**src/rtl/fbcpu_pkg.sv**
```systemverilog
// Shared types and constants for the FBCPU boot loader and its program RAM.
package fbcpu_pkg;

    typedef enum logic [2:0] {
        ST_HDR,
        ST_HI,
        ST_LO,
        ST_RUN,
        ST_ERR
    } ld_state_e;

    localparam int unsigned MAX_WORDS    = 64;
    localparam int unsigned CNT_W        = 7;
    localparam logic [7:0]  HI_RSVD_MASK = 8'hFC;

endpackage

```
**src/rtl/fbcpu_ram.sv**
```systemverilog
// Program/data RAM: one synchronous write port, one registered read-first read port.
module fbcpu_ram #(
    parameter int unsigned ADDR_W = 6,
    parameter int unsigned DATA_W = 10
) (
    input  logic              clk,
    input  logic              rst,
    input  logic              we_i,
    input  logic [ADDR_W-1:0] waddr_i,
    input  logic [DATA_W-1:0] wdata_i,
    input  logic [ADDR_W-1:0] raddr_i,
    output logic [DATA_W-1:0] rdata_o
);

    localparam int unsigned DEPTH = 2 ** ADDR_W;

    logic [DATA_W-1:0] mem_q [DEPTH];
    logic [DATA_W-1:0] rdata_q;

    // Array is intentionally never reset so a reload only overwrites what it sends.
    always_ff @(posedge clk) begin
        if (we_i) begin
            mem_q[waddr_i] <= wdata_i;
        end
    end

    // Read samples the array before this edge's write lands, giving read-first behaviour.
    always_ff @(posedge clk) begin
        if (rst) begin
            rdata_q <= '0;
        end else begin
            rdata_q <= mem_q[raddr_i];
        end
    end

    assign rdata_o = rdata_q;

endmodule

```
**src/rtl/fbcpu_boot_loader.sv**
```systemverilog
// Loads the FBCPU program RAM from a byte stream, holds the core in reset while
// loading, then hands the RAM port to the core.
module fbcpu_boot_loader
    import fbcpu_pkg::*;
#(
    parameter int unsigned ADDRESS_WIDTH = 6,
    parameter int unsigned DATA_WIDTH    = 10
) (
    input  logic                     clk,
    input  logic                     rst,
    input  logic                     in_valid,
    output logic                     in_ready,
    input  logic [7:0]               in_data,
    input  logic [ADDRESS_WIDTH-1:0] MAR,
    input  logic                     RAMWr,
    input  logic [DATA_WIDTH-1:0]    MDRIn,
    output logic [DATA_WIDTH-1:0]    MDROut,
    output logic                     cpu_rst,
    output logic                     load_done,
    output logic                     load_err
);

    localparam int unsigned DEPTH      = 2 ** ADDRESS_WIDTH;
    localparam int unsigned WORD_LIMIT = (DEPTH < MAX_WORDS) ? DEPTH : MAX_WORDS;

    ld_state_e                state_q, state_d;
    logic [ADDRESS_WIDTH-1:0] addr_q, addr_d;
    logic [CNT_W-1:0]         cnt_q, cnt_d;
    logic [1:0]               hi_q, hi_d;

    logic in_ready_q, in_ready_d;
    logic cpu_rst_q, cpu_rst_d;
    logic load_done_q, load_done_d;
    logic load_err_q, load_err_d;

    logic                     xfer_c;
    logic                     ld_we_c;
    logic                     ram_we_c;
    logic [ADDRESS_WIDTH-1:0] ram_waddr_c;
    logic [DATA_WIDTH-1:0]    ram_wdata_c;

    assign xfer_c = in_valid && in_ready_q;

    always_ff @(posedge clk) begin
        if (rst) begin
            state_q     <= ST_HDR;
            addr_q      <= '0;
            cnt_q       <= '0;
            hi_q        <= '0;
            in_ready_q  <= 1'b0;
            cpu_rst_q   <= 1'b1;
            load_done_q <= 1'b0;
            load_err_q  <= 1'b0;
        end else begin
            state_q     <= state_d;
            addr_q      <= addr_d;
            cnt_q       <= cnt_d;
            hi_q        <= hi_d;
            in_ready_q  <= in_ready_d;
            cpu_rst_q   <= cpu_rst_d;
            load_done_q <= load_done_d;
            load_err_q  <= load_err_d;
        end
    end

    // Stream parser; outputs are decoded from the next state so they register with it.
    always_comb begin
        state_d     = state_q;
        addr_d      = addr_q;
        cnt_d       = cnt_q;
        hi_d        = hi_q;
        ld_we_c     = 1'b0;

        unique case (state_q)
            ST_HDR: begin
                if (xfer_c) begin
                    if ((in_data != 8'd0) && (in_data <= 8'(WORD_LIMIT))) begin
                        cnt_d   = CNT_W'(in_data);
                        addr_d  = '0;
                        state_d = ST_HI;
                    end else begin
                        state_d = ST_ERR;
                    end
                end
            end
            ST_HI: begin
                if (xfer_c) begin
                    if ((in_data & HI_RSVD_MASK) != 8'd0) begin
                        state_d = ST_ERR;
                    end else begin
                        hi_d    = in_data[1:0];
                        state_d = ST_LO;
                    end
                end
            end
            ST_LO: begin
                if (xfer_c) begin
                    ld_we_c = 1'b1;
                    addr_d  = addr_q + ADDRESS_WIDTH'(1);
                    if (CNT_W'(addr_q) == (cnt_q - CNT_W'(1))) begin
                        state_d = ST_RUN;
                    end else begin
                        state_d = ST_HI;
                    end
                end
            end
            ST_RUN: state_d = ST_RUN;
            ST_ERR: state_d = ST_ERR;
            default: state_d = ST_HDR;
        endcase

        in_ready_d  = (state_d == ST_HDR) || (state_d == ST_HI) || (state_d == ST_LO);
        cpu_rst_d   = (state_d != ST_RUN);
        load_done_d = (state_d == ST_RUN);
        load_err_d  = (state_d == ST_ERR);
    end

    // Write port belongs to the loader until RUN, then to the core.
    always_comb begin
        ram_we_c    = 1'b0;
        ram_waddr_c = addr_q;
        ram_wdata_c = DATA_WIDTH'({hi_q, in_data});
        if (!rst) begin
            if (state_q == ST_RUN) begin
                ram_we_c    = RAMWr;
                ram_waddr_c = MAR;
                ram_wdata_c = MDRIn;
            end else begin
                ram_we_c    = ld_we_c;
            end
        end
    end

    fbcpu_ram #(
        .ADDR_W (ADDRESS_WIDTH),
        .DATA_W (DATA_WIDTH)
    ) u_ram (
        .clk     (clk),
        .rst     (rst),
        .we_i    (ram_we_c),
        .waddr_i (ram_waddr_c),
        .wdata_i (ram_wdata_c),
        .raddr_i (MAR),
        .rdata_o (MDROut)
    );

    assign in_ready  = in_ready_q;
    assign cpu_rst   = cpu_rst_q;
    assign load_done = load_done_q;
    assign load_err  = load_err_q;

endmodule

```
**config.mk**
```make
export PLATFORM = asap7
export DESIGN_NAME = fbcpu_boot_loader
export DESIGN_NICKNAME = d
export VERILOG_FILES = /design/src/rtl/fbcpu_pkg.sv /design/src/rtl/fbcpu_ram.sv /design/src/rtl/fbcpu_boot_loader.sv
export SDC_FILE = /design/constraint.sdc
export NUM_CORES = 1
export LEC_CHECK = 0
export BUFFER_PORTS_ARGS = -buffer_cell BUFx2_ASAP7_75t_R
export CORE_ASPECT_RATIO = 0.5
export CORE_UTILIZATION = 29
export CORNER = TC
export DETAILED_ROUTE_END_ITERATION = 6
export GPL_ROUTABILITY_DRIVEN = 0
export GPL_TIMING_DRIVEN = 0
export PLACE_DENSITY = 0.5
export SLEW_MARGIN = 10
export SYNTH_ARGS = -nofsm -noshare
export SYNTH_HDL_FRONTEND = slang
export SYNTH_SLANG_ARGS = --single-unit
```
**constraint.sdc**
```tcl
# times in ps, capacitances in fF
create_clock -name clk -period 700 [get_ports clk]
set_input_delay 70 -clock clk [delete_from_list [all_inputs] [get_ports clk]]
set_output_delay 70 -clock clk [all_outputs]
set_load 1 [all_outputs]
```
**asap7_excerpts/config.mk**
```make
# Excerpt of asap7/config.mk
# A value set with ?= is a default, which the design's own settings replace.
export DONT_USE_CELLS          = *x1p*_ASAP7* *xp*_ASAP7*
export DONT_USE_CELLS          += SDF* ICG*
export IO_PLACER_H             ?= M4
export IO_PLACER_V             ?= M5
export MIN_ROUTING_LAYER       ?= M2
export MIN_CLK_ROUTING_LAYER   ?= M4
export MAX_ROUTING_LAYER       ?= M7
```
**asap7_excerpts/tech.lef**
```lef
# Excerpt of asap7/lef/asap7_tech_1x_201209.lef
LAYER M1
  TYPE ROUTING ;
  DIRECTION VERTICAL ;
  PITCH 0.036 ;
  WIDTH 0.018 ;
END M1
LAYER M2
  TYPE ROUTING ;
  DIRECTION HORIZONTAL ;
  WIDTH 0.018 ;
  PITCH 0.045 0.036 ;
END M2
LAYER M3
  TYPE ROUTING ;
  DIRECTION VERTICAL ;
  PITCH 0.036 ;
  WIDTH 0.018 ;
END M3
LAYER M4
  TYPE ROUTING ;
  DIRECTION HORIZONTAL ;
  PITCH 0.048 ;
  WIDTH 0.024 ;
END M4
LAYER M5
  TYPE ROUTING ;
  DIRECTION VERTICAL ;
  PITCH 0.048 ;
  WIDTH 0.024 ;
END M5
LAYER M6
  TYPE ROUTING ;
  DIRECTION HORIZONTAL ;
  PITCH 0.064 ;
  WIDTH 0.032 ;
END M6
LAYER M7
  TYPE ROUTING ;
  DIRECTION VERTICAL ;
  PITCH 0.064 ;
  WIDTH 0.032 ;
  TYPE ROUTING ;
  DIRECTION VERTICAL ;
END M7
# Excerpt of asap7/lef/asap7sc7p5t_28_R_1x_220121a.lef
SITE asap7sc7p5t
  CLASS CORE ;
  SIZE 0.054 BY 0.270 ;
END asap7sc7p5t
```
**asap7_excerpts/setRC.tcl**
```tcl
# Excerpt of asap7/setRC.tcl
# Resistance in kohm and capacitance in fF, per um of wire. Final timing uses extracted values instead.
set_layer_rc -layer M2 -resistance 4.62311E-02 -capacitance 1.84542E-01
set_layer_rc -layer M3 -resistance 3.63251E-02 -capacitance 1.53955E-01
set_layer_rc -layer M4 -resistance 2.03083E-02 -capacitance 1.89434E-01
set_layer_rc -layer M5 -resistance 1.93005E-02 -capacitance 1.71593E-01
set_layer_rc -layer M6 -resistance 1.18619E-02 -capacitance 1.76146E-01
set_layer_rc -layer M7 -resistance 1.25311E-02 -capacitance 1.47030E-01
set_wire_rc -signal -resistance 3.23151E-02 -capacitance 1.73323E-01
set_wire_rc -clock -resistance 5.13971E-02 -capacitance 1.44549E-01
```
**asap7_excerpts/cells.lib**
```liberty
/* Excerpt of the cell library that the flow read, with its values unchanged. Cells: for some kinds
   of gate, the type with the most instances after synthesis. Some cells of the worst setup path
   after layout are included. Some of that path's arcs have their delay table, with only the index
   points near the path's slews and loads. Of an arc's conditions, only those that set its delay on
   the path are kept. Units and nominal conditions, the same in each file, are given once. Other
   cells, attributes and tables are omitted. */
/* asap7/lib/NLDM/asap7sc7p5t_AO_RVT_TT_nldm_211120.lib.gz */
library (asap7sc7p5t_AO_RVT_TT_nldm_211120) {
  delay_model : table_lookup;
  capacitive_load_unit (1,ff);
  leakage_power_unit : "1pW";
  time_unit : "1ps";
  voltage_unit : "1V";
  input_threshold_pct_fall : 50;
  input_threshold_pct_rise : 50;
  nom_temperature : 25;
  nom_voltage : 0.7;
  output_threshold_pct_fall : 50;
  output_threshold_pct_rise : 50;
  slew_lower_threshold_pct_fall : 10;
  slew_lower_threshold_pct_rise : 10;
  slew_upper_threshold_pct_fall : 90;
  slew_upper_threshold_pct_rise : 90;
  operating_conditions (PVT_0P7V_25C) {
    process : 1;
    temperature : 25;
    voltage : 0.7;
  }
  lu_table_template (delay_template_7x7_x1) {
    variable_1 : input_net_transition;
    variable_2 : total_output_net_capacitance;
  }
  cell (AO21x1_ASAP7_75t_R) {
    area : 0.08748;
    pin (Y) {
      direction : output;
      function : "(A1 * A2) + (B)";
      timing () {
        related_pin : "B";
        timing_sense : positive_unate;
        timing_type : combinational;
        when : "(!A1 * A2)";
        cell_rise (delay_template_7x7_x1) {
          index_1 ("10, 20");
          index_2 ("0.72, 1.44");
          values ( \
            "15.5146, 18.6053", \
            "18.483, 21.5831" \
          );
        }
      }
    }
    pin (A1) {
      direction : input;
      capacitance : 0.556025;
    }
    pin (A2) {
      direction : input;
      capacitance : 0.57002;
    }
    pin (B) {
      direction : input;
      capacitance : 0.570737;
    }
  }
}
/* asap7/lib/NLDM/asap7sc7p5t_INVBUF_RVT_TT_nldm_220122.lib.gz */
library (asap7sc7p5t_INVBUF_RVT_TT_nldm_211120) {
  lu_table_template (delay_template_7x7_x1) {
    variable_1 : input_net_transition;
    variable_2 : total_output_net_capacitance;
  }
  cell (BUFx2_ASAP7_75t_R) {
    area : 0.0729;
    leakage_power () {
      value : 136.426;
    }
    pin (Y) {
      direction : output;
      function : "A";
    }
    pin (A) {
      direction : input;
      capacitance : 0.534279;
    }
  }
  cell (BUFx3_ASAP7_75t_R) {
    area : 0.08748;
    pin (Y) {
      direction : output;
      function : "A";
      timing () {
        related_pin : "A";
        timing_sense : positive_unate;
        timing_type : combinational;
        cell_rise (delay_template_7x7_x1) {
          index_1 ("10, 20, 40");
          index_2 ("5.76, 11.52");
          values ( \
            "23.7218, 31.6066", \
            "26.961, 34.7612", \
            "32.3295, 40.228" \
          );
        }
      }
    }
    pin (A) {
      direction : input;
      capacitance : 0.62959;
    }
  }
  cell (INVx1_ASAP7_75t_R) {
    area : 0.04374;
    leakage_power () {
      value : 51.1588;
    }
    pin (Y) {
      direction : output;
      function : "!A";
      timing () {
        related_pin : "A";
        timing_sense : negative_unate;
        timing_type : combinational;
        cell_rise (delay_template_7x7_x1) {
          index_1 ("10, 20, 40");
          index_2 ("2.88, 5.76, 11.52");
          values ( \
            "17.3129, 28.738, 51.4415", \
            "21.1646, 32.4575, 55.0418", \
            "28.2361, 39.9619, 62.513" \
          );
        }
      }
    }
    pin (A) {
      direction : input;
      capacitance : 0.619928;
    }
  }
}
/* asap7/lib/NLDM/asap7sc7p5t_OA_RVT_TT_nldm_211120.lib.gz */
library (asap7sc7p5t_OA_RVT_TT_nldm_211120) {
  lu_table_template (delay_template_7x7_x1) {
    variable_1 : input_net_transition;
    variable_2 : total_output_net_capacitance;
  }
  cell (OA21x2_ASAP7_75t_R) {
    area : 0.10206;
    leakage_power () {
      value : 177.822;
    }
    pin (Y) {
      direction : output;
      function : "(A1 * B) + (A2 * B)";
      timing () {
        related_pin : "A1";
        timing_sense : positive_unate;
        timing_type : combinational;
        cell_rise (delay_template_7x7_x1) {
          index_1 ("40, 80, 160");
          index_2 ("1.44, 2.88, 5.76");
          values ( \
            "31.4207, 35.1185, 41.488", \
            "39.0918, 42.889, 49.3248", \
            "49.5126, 53.5061, 60.0619" \
          );
        }
      }
    }
    pin (A1) {
      direction : input;
      capacitance : 0.554684;
    }
    pin (A2) {
      direction : input;
      capacitance : 0.584891;
    }
    pin (B) {
      direction : input;
      capacitance : 0.572654;
    }
  }
}
/* asap7/lib/NLDM/asap7sc7p5t_SEQ_RVT_TT_nldm_220123.lib */
library (asap7sc7p5t_SEQ_RVT_TT_nldm_220123) {
  lu_table_template (delay_template_7x7) {
    variable_1 : input_net_transition;
    variable_2 : total_output_net_capacitance;
  }
  cell (DFFHQNx1_ASAP7_75t_R) {
    area : 0.2916;
    leakage_power () {
      value : 229.737;
    }
    pin (QN) {
      direction : output;
      function : "IQN";
      timing () {
        related_pin : "CLK";
        timing_sense : non_unate;
        timing_type : rising_edge;
        cell_fall (delay_template_7x7) {
          index_1 ("5, 10, 20, 40");
          index_2 ("0.72, 1.44, 2.88");
          values ( \
            "45.3965, 50.6291, 58.9449", \
            "47.1353, 52.3665, 60.6831", \
            "50.4067, 55.6394, 63.9543", \
            "56.0443, 61.2689, 69.5821" \
          );
        }
      }
    }
    pin (CLK) {
      direction : input;
      capacitance : 0.474736;
    }
    pin (D) {
      direction : input;
      capacitance : 0.558822;
    }
    ff (IQN,IQNN) {
      clocked_on : "CLK";
      next_state : "!D";
    }
  }
}
/* asap7/lib/NLDM/asap7sc7p5t_SIMPLE_RVT_TT_nldm_211120.lib.gz */
library (asap7sc7p5t_SIMPLE_RVT_TT_nldm_211120) {
  lu_table_template (delay_template_7x7_x1) {
    variable_1 : input_net_transition;
    variable_2 : total_output_net_capacitance;
  }
  cell (AND2x2_ASAP7_75t_R) {
    area : 0.08748;
    pin (Y) {
      direction : output;
      function : "(A * B)";
      timing () {
        related_pin : "B";
        timing_sense : positive_unate;
        timing_type : combinational;
        cell_rise (delay_template_7x7_x1) {
          index_1 ("20, 40, 80, 160");
          index_2 ("1.44, 2.88");
          values ( \
            "24.0901, 27.6689", \
            "29.1856, 32.8519", \
            "35.9253, 39.6315", \
            "44.7857, 48.6958" \
          );
        }
      }
    }
    pin (A) {
      direction : input;
      capacitance : 0.483326;
    }
    pin (B) {
      direction : input;
      capacitance : 0.526322;
    }
  }
  cell (NAND2x1_ASAP7_75t_R) {
    area : 0.08748;
    leakage_power () {
      value : 91.2355;
    }
    pin (Y) {
      direction : output;
      function : "(!A) + (!B)";
    }
    pin (A) {
      direction : input;
      capacitance : 0.990183;
    }
    pin (B) {
      direction : input;
      capacitance : 0.990331;
    }
  }
}
```
### After elaboration in Yosys (flattened, before gate mapping)

Memories as Yosys holds them, arrays and structs flattened. A register that Yosys moved wholly into a read port is not among the register bits.
Index checks and enable logic that the tools add are counted.

* $add $sub $neg: 2
* magnitude comparators: 1
* eq/ne operators: 13
* muxes and demuxes: 21
* bitwise operators: 1
* reductions and logical operators: 12

Operators with widths (count)
* 2-to-1 mux 6 bit: 5
* 2-to-1 mux 10 bit: 2
* nonzero test 8 bit: 2
* 2-to-1 mux 3 bit: 5
* case mux 3 bit (5 select lines): 1
* equality test 3 x 2 -> 1 bit (second input constant): 4
* case mux 6 bit (2 select lines): 1
* less-or-equal comparator 8 x 7 -> 1 bit (second input constant): 1
* equality test 6 x 7 -> 1 bit: 1
* subtractor 7 x 1 -> 7 bit (second input constant): 1
* adder 6 x 1 -> 6 bit (second input constant): 1
* equality test 3 x 1 -> 1 bit (second input constant): 2
* equality test 3 bit (second input constant): 2
* logical NOT 3 bit: 2
* 2-to-1 mux 1 bit: 6
* != test 2 bit (second input constant): 3
* AND reduction 3 bit: 2
* AND reduction 4 bit: 1
* != test 3 x 2 -> 1 bit (second input constant): 1
* logical AND 1 bit: 2
* logical OR 1 bit: 2
* 2-to-1 mux 2 bit: 1
* nonzero test 2 bit: 1
* NOT 1 bit: 1

* bits in registers: 22
* memory bits (writable): 640
* logic and storage cells: 59
* memories: 1

Memory list
* u_ram.mem_q: depth 64, width 10, rd ports 1, clocked after memory_dff 1, write ports 1, line fbcpu_ram.sv:17 `logic [DATA_W-1:0] mem_q [DEPTH];`

### Logic depth before layout (Yosys ltp)

* depth in word-level cells: 8
* mapped depth: 11
* mapped depth without buffers: 6

### By module

From an unflattened synthesis, not the netlist that was laid out.

* cells, all modules: 3596
* area, all modules: 454.634 µm²

Modules (own cells, without submodules)
* fbcpu_ram: instances 1, cells an instance 3421, area an instance 433.245 µm², seq. area each 189.540 µm²
* fbcpu_boot_loader: instances 1, cells an instance 175, area an instance 21.389 µm², seq. area each 6.124 µm²

### Worst setup path before layout

Ideal clock, no wire load.

* kind: input -> register
* from: input rst
* to: memory u_ram.mem_q[43][9]
* setup time: 18.0 ps
* arrival: 352.9 ps
* setup slack: 329.1 ps
* stages: 10
* path buffers: 4
* cells stage by stage: BUFx3 -> NOR2x1 -> BUFx3 -> AND4x1 -> AOI21x1 -> BUFx2 -> OR5x1 -> BUFx3 -> NAND2x1 -> OA21x2

* longest elaborated chain between the ends: 3
* elaborated cells on any way between the ends: 5

Ends and longest elaborated chain
* start: declaration: line fbcpu_boot_loader.sv:10 `input logic rst,`
* 2-to-1 mux 1 bit: line fbcpu_boot_loader.sv:123 `if (!rst) begin`
* 2-to-1 mux 1 bit: line fbcpu_ram.sv:22 `if (we_i) begin`
* 2-to-1 mux 1 bit (implied by the code): line fbcpu_ram.sv:23 `mem_q[waddr_i] <= wdata_i;`
* end: declaration: line fbcpu_ram.sv:17

Parallel ways exist; a longest one is shown, timed or not.

### Final worst setup path

* from: register state_q[0]
* to: memory u_ram.mem_q[60][4]

* longest elaborated chain between the ends: 6
* elaborated cells on any way between the ends: 11

Ends and longest elaborated chain
* start: declaration: line fbcpu_boot_loader.sv:26 `ld_state_e state_q, state_d;`
* start signal: assignment: line fbcpu_boot_loader.sv:55 `state_q <= state_d;`
* equality test 3 x 2 -> 1 bit: line fbcpu_boot_loader.sv:74 `unique case (state_q)`
* 2-to-1 mux 1 bit: line fbcpu_boot_loader.sv:74
* 2-to-1 mux 1 bit: line fbcpu_boot_loader.sv:124 `if (state_q == ST_RUN) begin`
* 2-to-1 mux 1 bit: line fbcpu_boot_loader.sv:123
* 2-to-1 mux 1 bit: line fbcpu_ram.sv:22
* 2-to-1 mux 1 bit (implied by the code): line fbcpu_ram.sv:23

Parallel ways exist; a longest one is shown, timed or not.

### Cells and area after synthesis, for the excerpt's cell types

Instances and area
* NAND2x1: count 1081, area of all instances 94.566 µm²
* DFFHQNx1: count 671, area of all instances 195.664 µm²
* OA21x2: count 652, area of all instances 66.543 µm²
* BUFx2: count 270, area of all instances 19.683 µm²
* INVx1: count 213, area of all instances 9.317 µm²
* AO21x1: count 40, area of all instances 3.499 µm²
* AND2x2: count 37, area of all instances 3.237 µm²
* BUFx3: count 37, area of all instances 3.237 µm²
* other types (28): count 586, area of all instances 70.800 µm²
* all cells: count 3587, area of all instances 466.545 µm²

### Slew, load and delay along the final worst setup path

With extracted wires. A load is pins plus wire; the timer also models wire resistance, so a delay can differ from the table's value at that load.

* kind: register -> register
* clock arrival at the launching flip-flop: 86.5 ps

Arcs
* DFFHQNx1: timing arc CLK->QN, edge in and out rise->fall, input wire delay 0.0 ps, input slew 16.5 ps, load 1.15 fF, arc delay 52.4 ps
* BUFx4f: timing arc A->Y, edge in and out fall->fall, input wire delay 0.1 ps, input slew 22.3 ps, load 8.95 fF, arc delay 28.4 ps
* INVx1: timing arc A->Y, edge in and out fall->rise, input wire delay 2.4 ps, input slew 23.0 ps, load 3.00 fF, arc delay 22.6 ps
* BUFx3: timing arc A->Y, edge in and out rise->rise, input wire delay 0.1 ps, input slew 31.4 ps, load 8.43 fF, arc delay 33.5 ps
* AND3x1: timing arc B->Y, edge in and out rise->rise, input wire delay 0.3 ps, input slew 29.9 ps, load 2.65 fF, arc delay 37.2 ps
* BUFx2: timing arc A->Y, edge in and out rise->rise, input wire delay 0.6 ps, input slew 30.2 ps, load 8.83 fF, arc delay 39.0 ps
* AND2x2: timing arc B->Y, edge in and out rise->rise, input wire delay 3.4 ps, input slew 46.6 ps, load 1.67 fF, arc delay 30.7 ps
* AO21x1: timing arc B->Y, edge in and out rise->rise, input wire delay 0.5 ps, input slew 14.0 ps, load 0.76 fF, arc delay 16.9 ps
* BUFx2: timing arc A->Y, edge in and out rise->rise, input wire delay 0.1 ps, input slew 11.8 ps, load 17.92 fF, arc delay 48.7 ps
* BUFx2: timing arc A->Y, edge in and out rise->rise, input wire delay 10.7 ps, input slew 94.4 ps, load 10.60 fF, arc delay 55.4 ps
* OA21x2: timing arc A1->Y, edge in and out rise->rise, input wire delay 1.4 ps, input slew 54.0 ps, load 0.67 fF, arc delay 32.1 ps

* arrival: 503.1 ps
* required time: 769.5 ps
* setup slack: 266.4 ps

==> summary.md <==
| Metric | Value |
|---|---|
| Outcome | `completed` |
| Total Routed Length | `18.3 mm` |
| Fraction of registers with async set/reset | `0%` |
| Setup-failing EPs final | `0` |
| Crit path largest cell delay | `55 ps` |
| Hold Crit Start | `in_data[2]` |
| Ys flop type | `DFFHQNx1_ASAP7_75t_R` |
| Die span in y | `30.4 um` |
| Number of buffers inserted during clock tree synthesis | `38` |
| Sum Neg Setup Slack | `0 ps` |
| Leading post-synthesis cells by cell area | `DFFHQNx1_ASAP7_75t_R, NAND2x1_ASAP7_75t_R, OA21x2_ASAP7_75t_R` |
| TritonCTS clock tree | `built` |
| Critical path start-end classification | `flip-flop to flip-flop` |
| Critical path endpoint category | `flip-flop` |
| Share of post-route cells with drive strength above 1 | `38.7%` |
| Initial DRC Count | `846` |
| Post-cts gate resize count | `0` |
| Number of cells on the worst reg-to-reg path | `10` |
| Total clock sinks | `671` |
| Leading cell type in the layout, fill and taps excluded | `NAND2x1_ASAP7_75t_R` |
| Estimated wirelength of the detail-placed design | `12.8 mm` |
| Slowest CP cell | `BUFx2_ASAP7_75t_R` |
| Cell count of the worst hold path | `2` |
| Average cell area after synthesis | `0.130 sq um` |
| Crit share post-route | `61.9%` |
| Instance area after placement | `479 sq um` |
| Unrepaired setup endpoints after global routing | `false` |
| Overall Power | `2.43 mW` |
| Type of origin of the critical path | `flip-flop` |
| Global-route usage over all layers | `11.8%` |
| Post-synthesis cell type count | `36` |
| Final count of pins violating max slew | `0` |
| Sequential share of the synthesized area | `41.9%` |
| H-tree levels | `2` |
| Crit Reg-Reg Startpoint | `state_q[0]$_SDFF_PP0_` |
| CP Data Arrival Time | `503 ps` |
| Core outline area | `1590 sq um` |
| Number of top-level pins | `42` |
| Worst flop-to-flop path endpoint | `u_ram.mem_q[60][4]$_DFFE_PP_` |
| Cell taking the most area after synthesis | `DFFHQNx1_ASAP7_75t_R` |
| Register clock-pin slew on the reported worst setup and hold paths | `18 ps` |
| Worst endpoint required time | `770 ps` |
| Areal power density over the cells | `4850 nW/um^2` |
| Maximum count of clock buffers along a single path | `3` |
| Total of flip-flops plus latches after synthesis | `671` |
| Transition time of the tightest slew-check pin | `147 ps` |
| Max-cap viol count | `0` |
| Worst clock skew on the final layout | `9.35 ps` |
| Vias | `36,786` |
| Row count | `104` |
| IR drop worst, VDD | `0.00246 V` |
| Count of warnings emitted by yosys | `1` |
| Leading cell types in the layout, fill and taps excluded | `NAND2x1_ASAP7_75t_R, DFFHQNx1_ASAP7_75t_R, OA21x2_ASAP7_75t_R` |
| Rel. slew slack | `54.1%` |
| CP most frequent cell | `BUFx2_ASAP7_75t_R` |
| Chip width | `58.7 um` |
| Synth Instances | `3,587` |
| Netlist area before placement | `467 sq um` |
| Antenna Violating Nets Remaining | `0` |
| Avg Vias per Cell | `9.18` |
| Number of placed instances, taps included | `3,940` |
| Summed area of non-filler cells in the final layout | `500 sq um` |
| Total Die Area | `1780 sq um` |
| Non-filler cells, final | `4,008` |
| Area share of the largest cell type after synthesis | `41.9%` |
| CTS Root Buffer Type | `BUFx16f_ASAP7_75t_R` |
| Achievable frequency | `2.31 GHz` |
| Cell chain of the critical path | `BUFx4f -> INVx1 -> BUFx3 -> AND3x1 -> BUFx2 -> AND2x2 -> AO21x1 -> BUFx2 -> BUFx2 -> OA21x2` |
| Postcts setup bufs | `0` |
| Count of antenna diodes in the layout | `0` |
| Clock latency of the later-clocked register in the worst-skew pair | `88 ps` |
| Worst R2R Setup Slack | `266 ps` |
| Drt drc | `0` |
| Worst-case hold path end point | `cnt_q[2]$_SDFFE_PP0P_` |
| Count of input and output buffers | `39` |
| Maximum number of pins on one net before global-route repair | `26` |
| Critical Path Fanout Max | `10` |
| Starting density of the core | `29.3%` |
| Number of global-route vias before repair | `29,557` |
| Number of nets in the synthesized netlist | `3,615` |
| Final net count | `3,694` |
| Global route overflow | `0` |
| Wire length of the first global-routing pass | `23.8 mm` |
| Number of hold violations in the final report | `0` |
| CTS hold repair buffers | `0` |
| Routed length per instance | `4.57 um` |
| Hold Path Class | `primary input to flip-flop` |
| LEAKAGE | `526 nW` |
| Fin crit period | `434 ps` |
| Area growth from synthesis to final layout | `7.25%` |
| Number of search-and-repair iterations in the first detailed-routing pass | `4` |
critical path: cells and delay by family (launching register included):
| family | cells | cell delay, ps |
|---|---|---|
| buffers and inverters | 6 | 228 |
| AO/OA/AOI/OAI | 2 | 49 |
| flip-flops | 1 | 52 |
| AND/OR/NAND/NOR | 2 | 68 |
per-layer routing:
metal	wire length, um	GRT usage [%]	up-vias	part of all wire (%)
M1	-	-	12260	-
M2	7450	28.6	21234	41
M3	7820	21.4	2998	43
M4	2620	6.06	274	14
M5	380	1.60	20	2.1
M6	37	0.162	0	0.20
M7	0	0	-	0
Yosys cell counts (all sizes together) (8+ instances only):
| cell type | number |
|---|---|
| NOR2 | 11 |
| OA211 | 192 |
| AO21 | 40 |
| AO33 | 61 |
| INV | 213 |
| OR4 | 65 |
| AND3 | 12 |
| OA21 | 652 |
| OR5 | 82 |
| AND4 | 27 |
| BUF | 357 |
| OAI21 | 8 |
| AND2 | 37 |
| DFFHQN | 671 |
| OR2 | 9 |
| NAND2 | 1081 |
| OR3 | 16 |
power breakdown:
part,total [mW],switching [mW],internal [mW]
Sequential,1.14,0.00275,1.14
Combinational,0.185,0.127,0.0573
Clock,1.10,0.435,0.669
Total,2.43,0.565,1.86
per-stage QoR:
stage / worst slack (ps) / hold slack [ps] / utilization, %
after detailed placement: 217 / 61.2 / 30.1
final: 266 / 15.1 / 31.5
after CTS: 266 / 6.78 / 31.5
after floorplan: 329 / 57.6 / -
after global routing: 251 / 11.4 / 31.5
after global placement: 217 / 61.2 / 30.1
worst max path at each step:
stage / start / endpoint / slack [ps] / depth (start not counted)
floorplan: rst / u_ram.mem_q[43][9]$_DFFE_PP_ / 329 / 10
global placement: MAR[0] / u_ram.rdata_o[2]$_SDFF_PP0_ / 217 / 8
detailed placement: MAR[1] / u_ram.rdata_o[3]$_SDFF_PP0_ / 217 / 9
CTS: state_q[0]$_SDFF_PP0_ / u_ram.mem_q[63][4]$_DFFE_PP_ / 266 / 10
global route: state_q[0]$_SDFF_PP0_ / u_ram.mem_q[60][4]$_DFFE_PP_ / 251 / 10
finish: state_q[0]$_SDFF_PP0_ / u_ram.mem_q[60][4]$_DFFE_PP_ / 266 / 10
area by class of cell:
class | count | area, sq um
fillers | 7144 | 1090
multi-input cells | 2346 | 231
flip-flops and latches | 671 | 196
plain buffers | 357 | 30.2
clock buffers | 62 | 21.0
inverters | 213 | 9.32
well taps | 314 | 9.16
repair buffers | 39 | 2.84
clock inverters | 6 | 0.846
registers in the layout, indices dropped and copies added, names as in the netlist:
signal / cells
addr_q: 6
cnt_q: 7
cpu_rst: 1
hi_q: 2
in_ready: 1
load_done: 1
state_q: 3
u_ram.mem_q: 640
u_ram.rdata_o: 10
cell families (layout without fill, tap and decap cells):
kind of cell	after synthesis	in the layout	share of synthesized area, %
xor gates and xnor gates	7	7	0.241
AOI/OAI and AO/OA	992	992	23.2
buffers and inverters	570	677	8.47
and+or+nand+nor	1347	1347	26.2
DFF	671	671	41.9
Power figures use the tool's default switching activity.
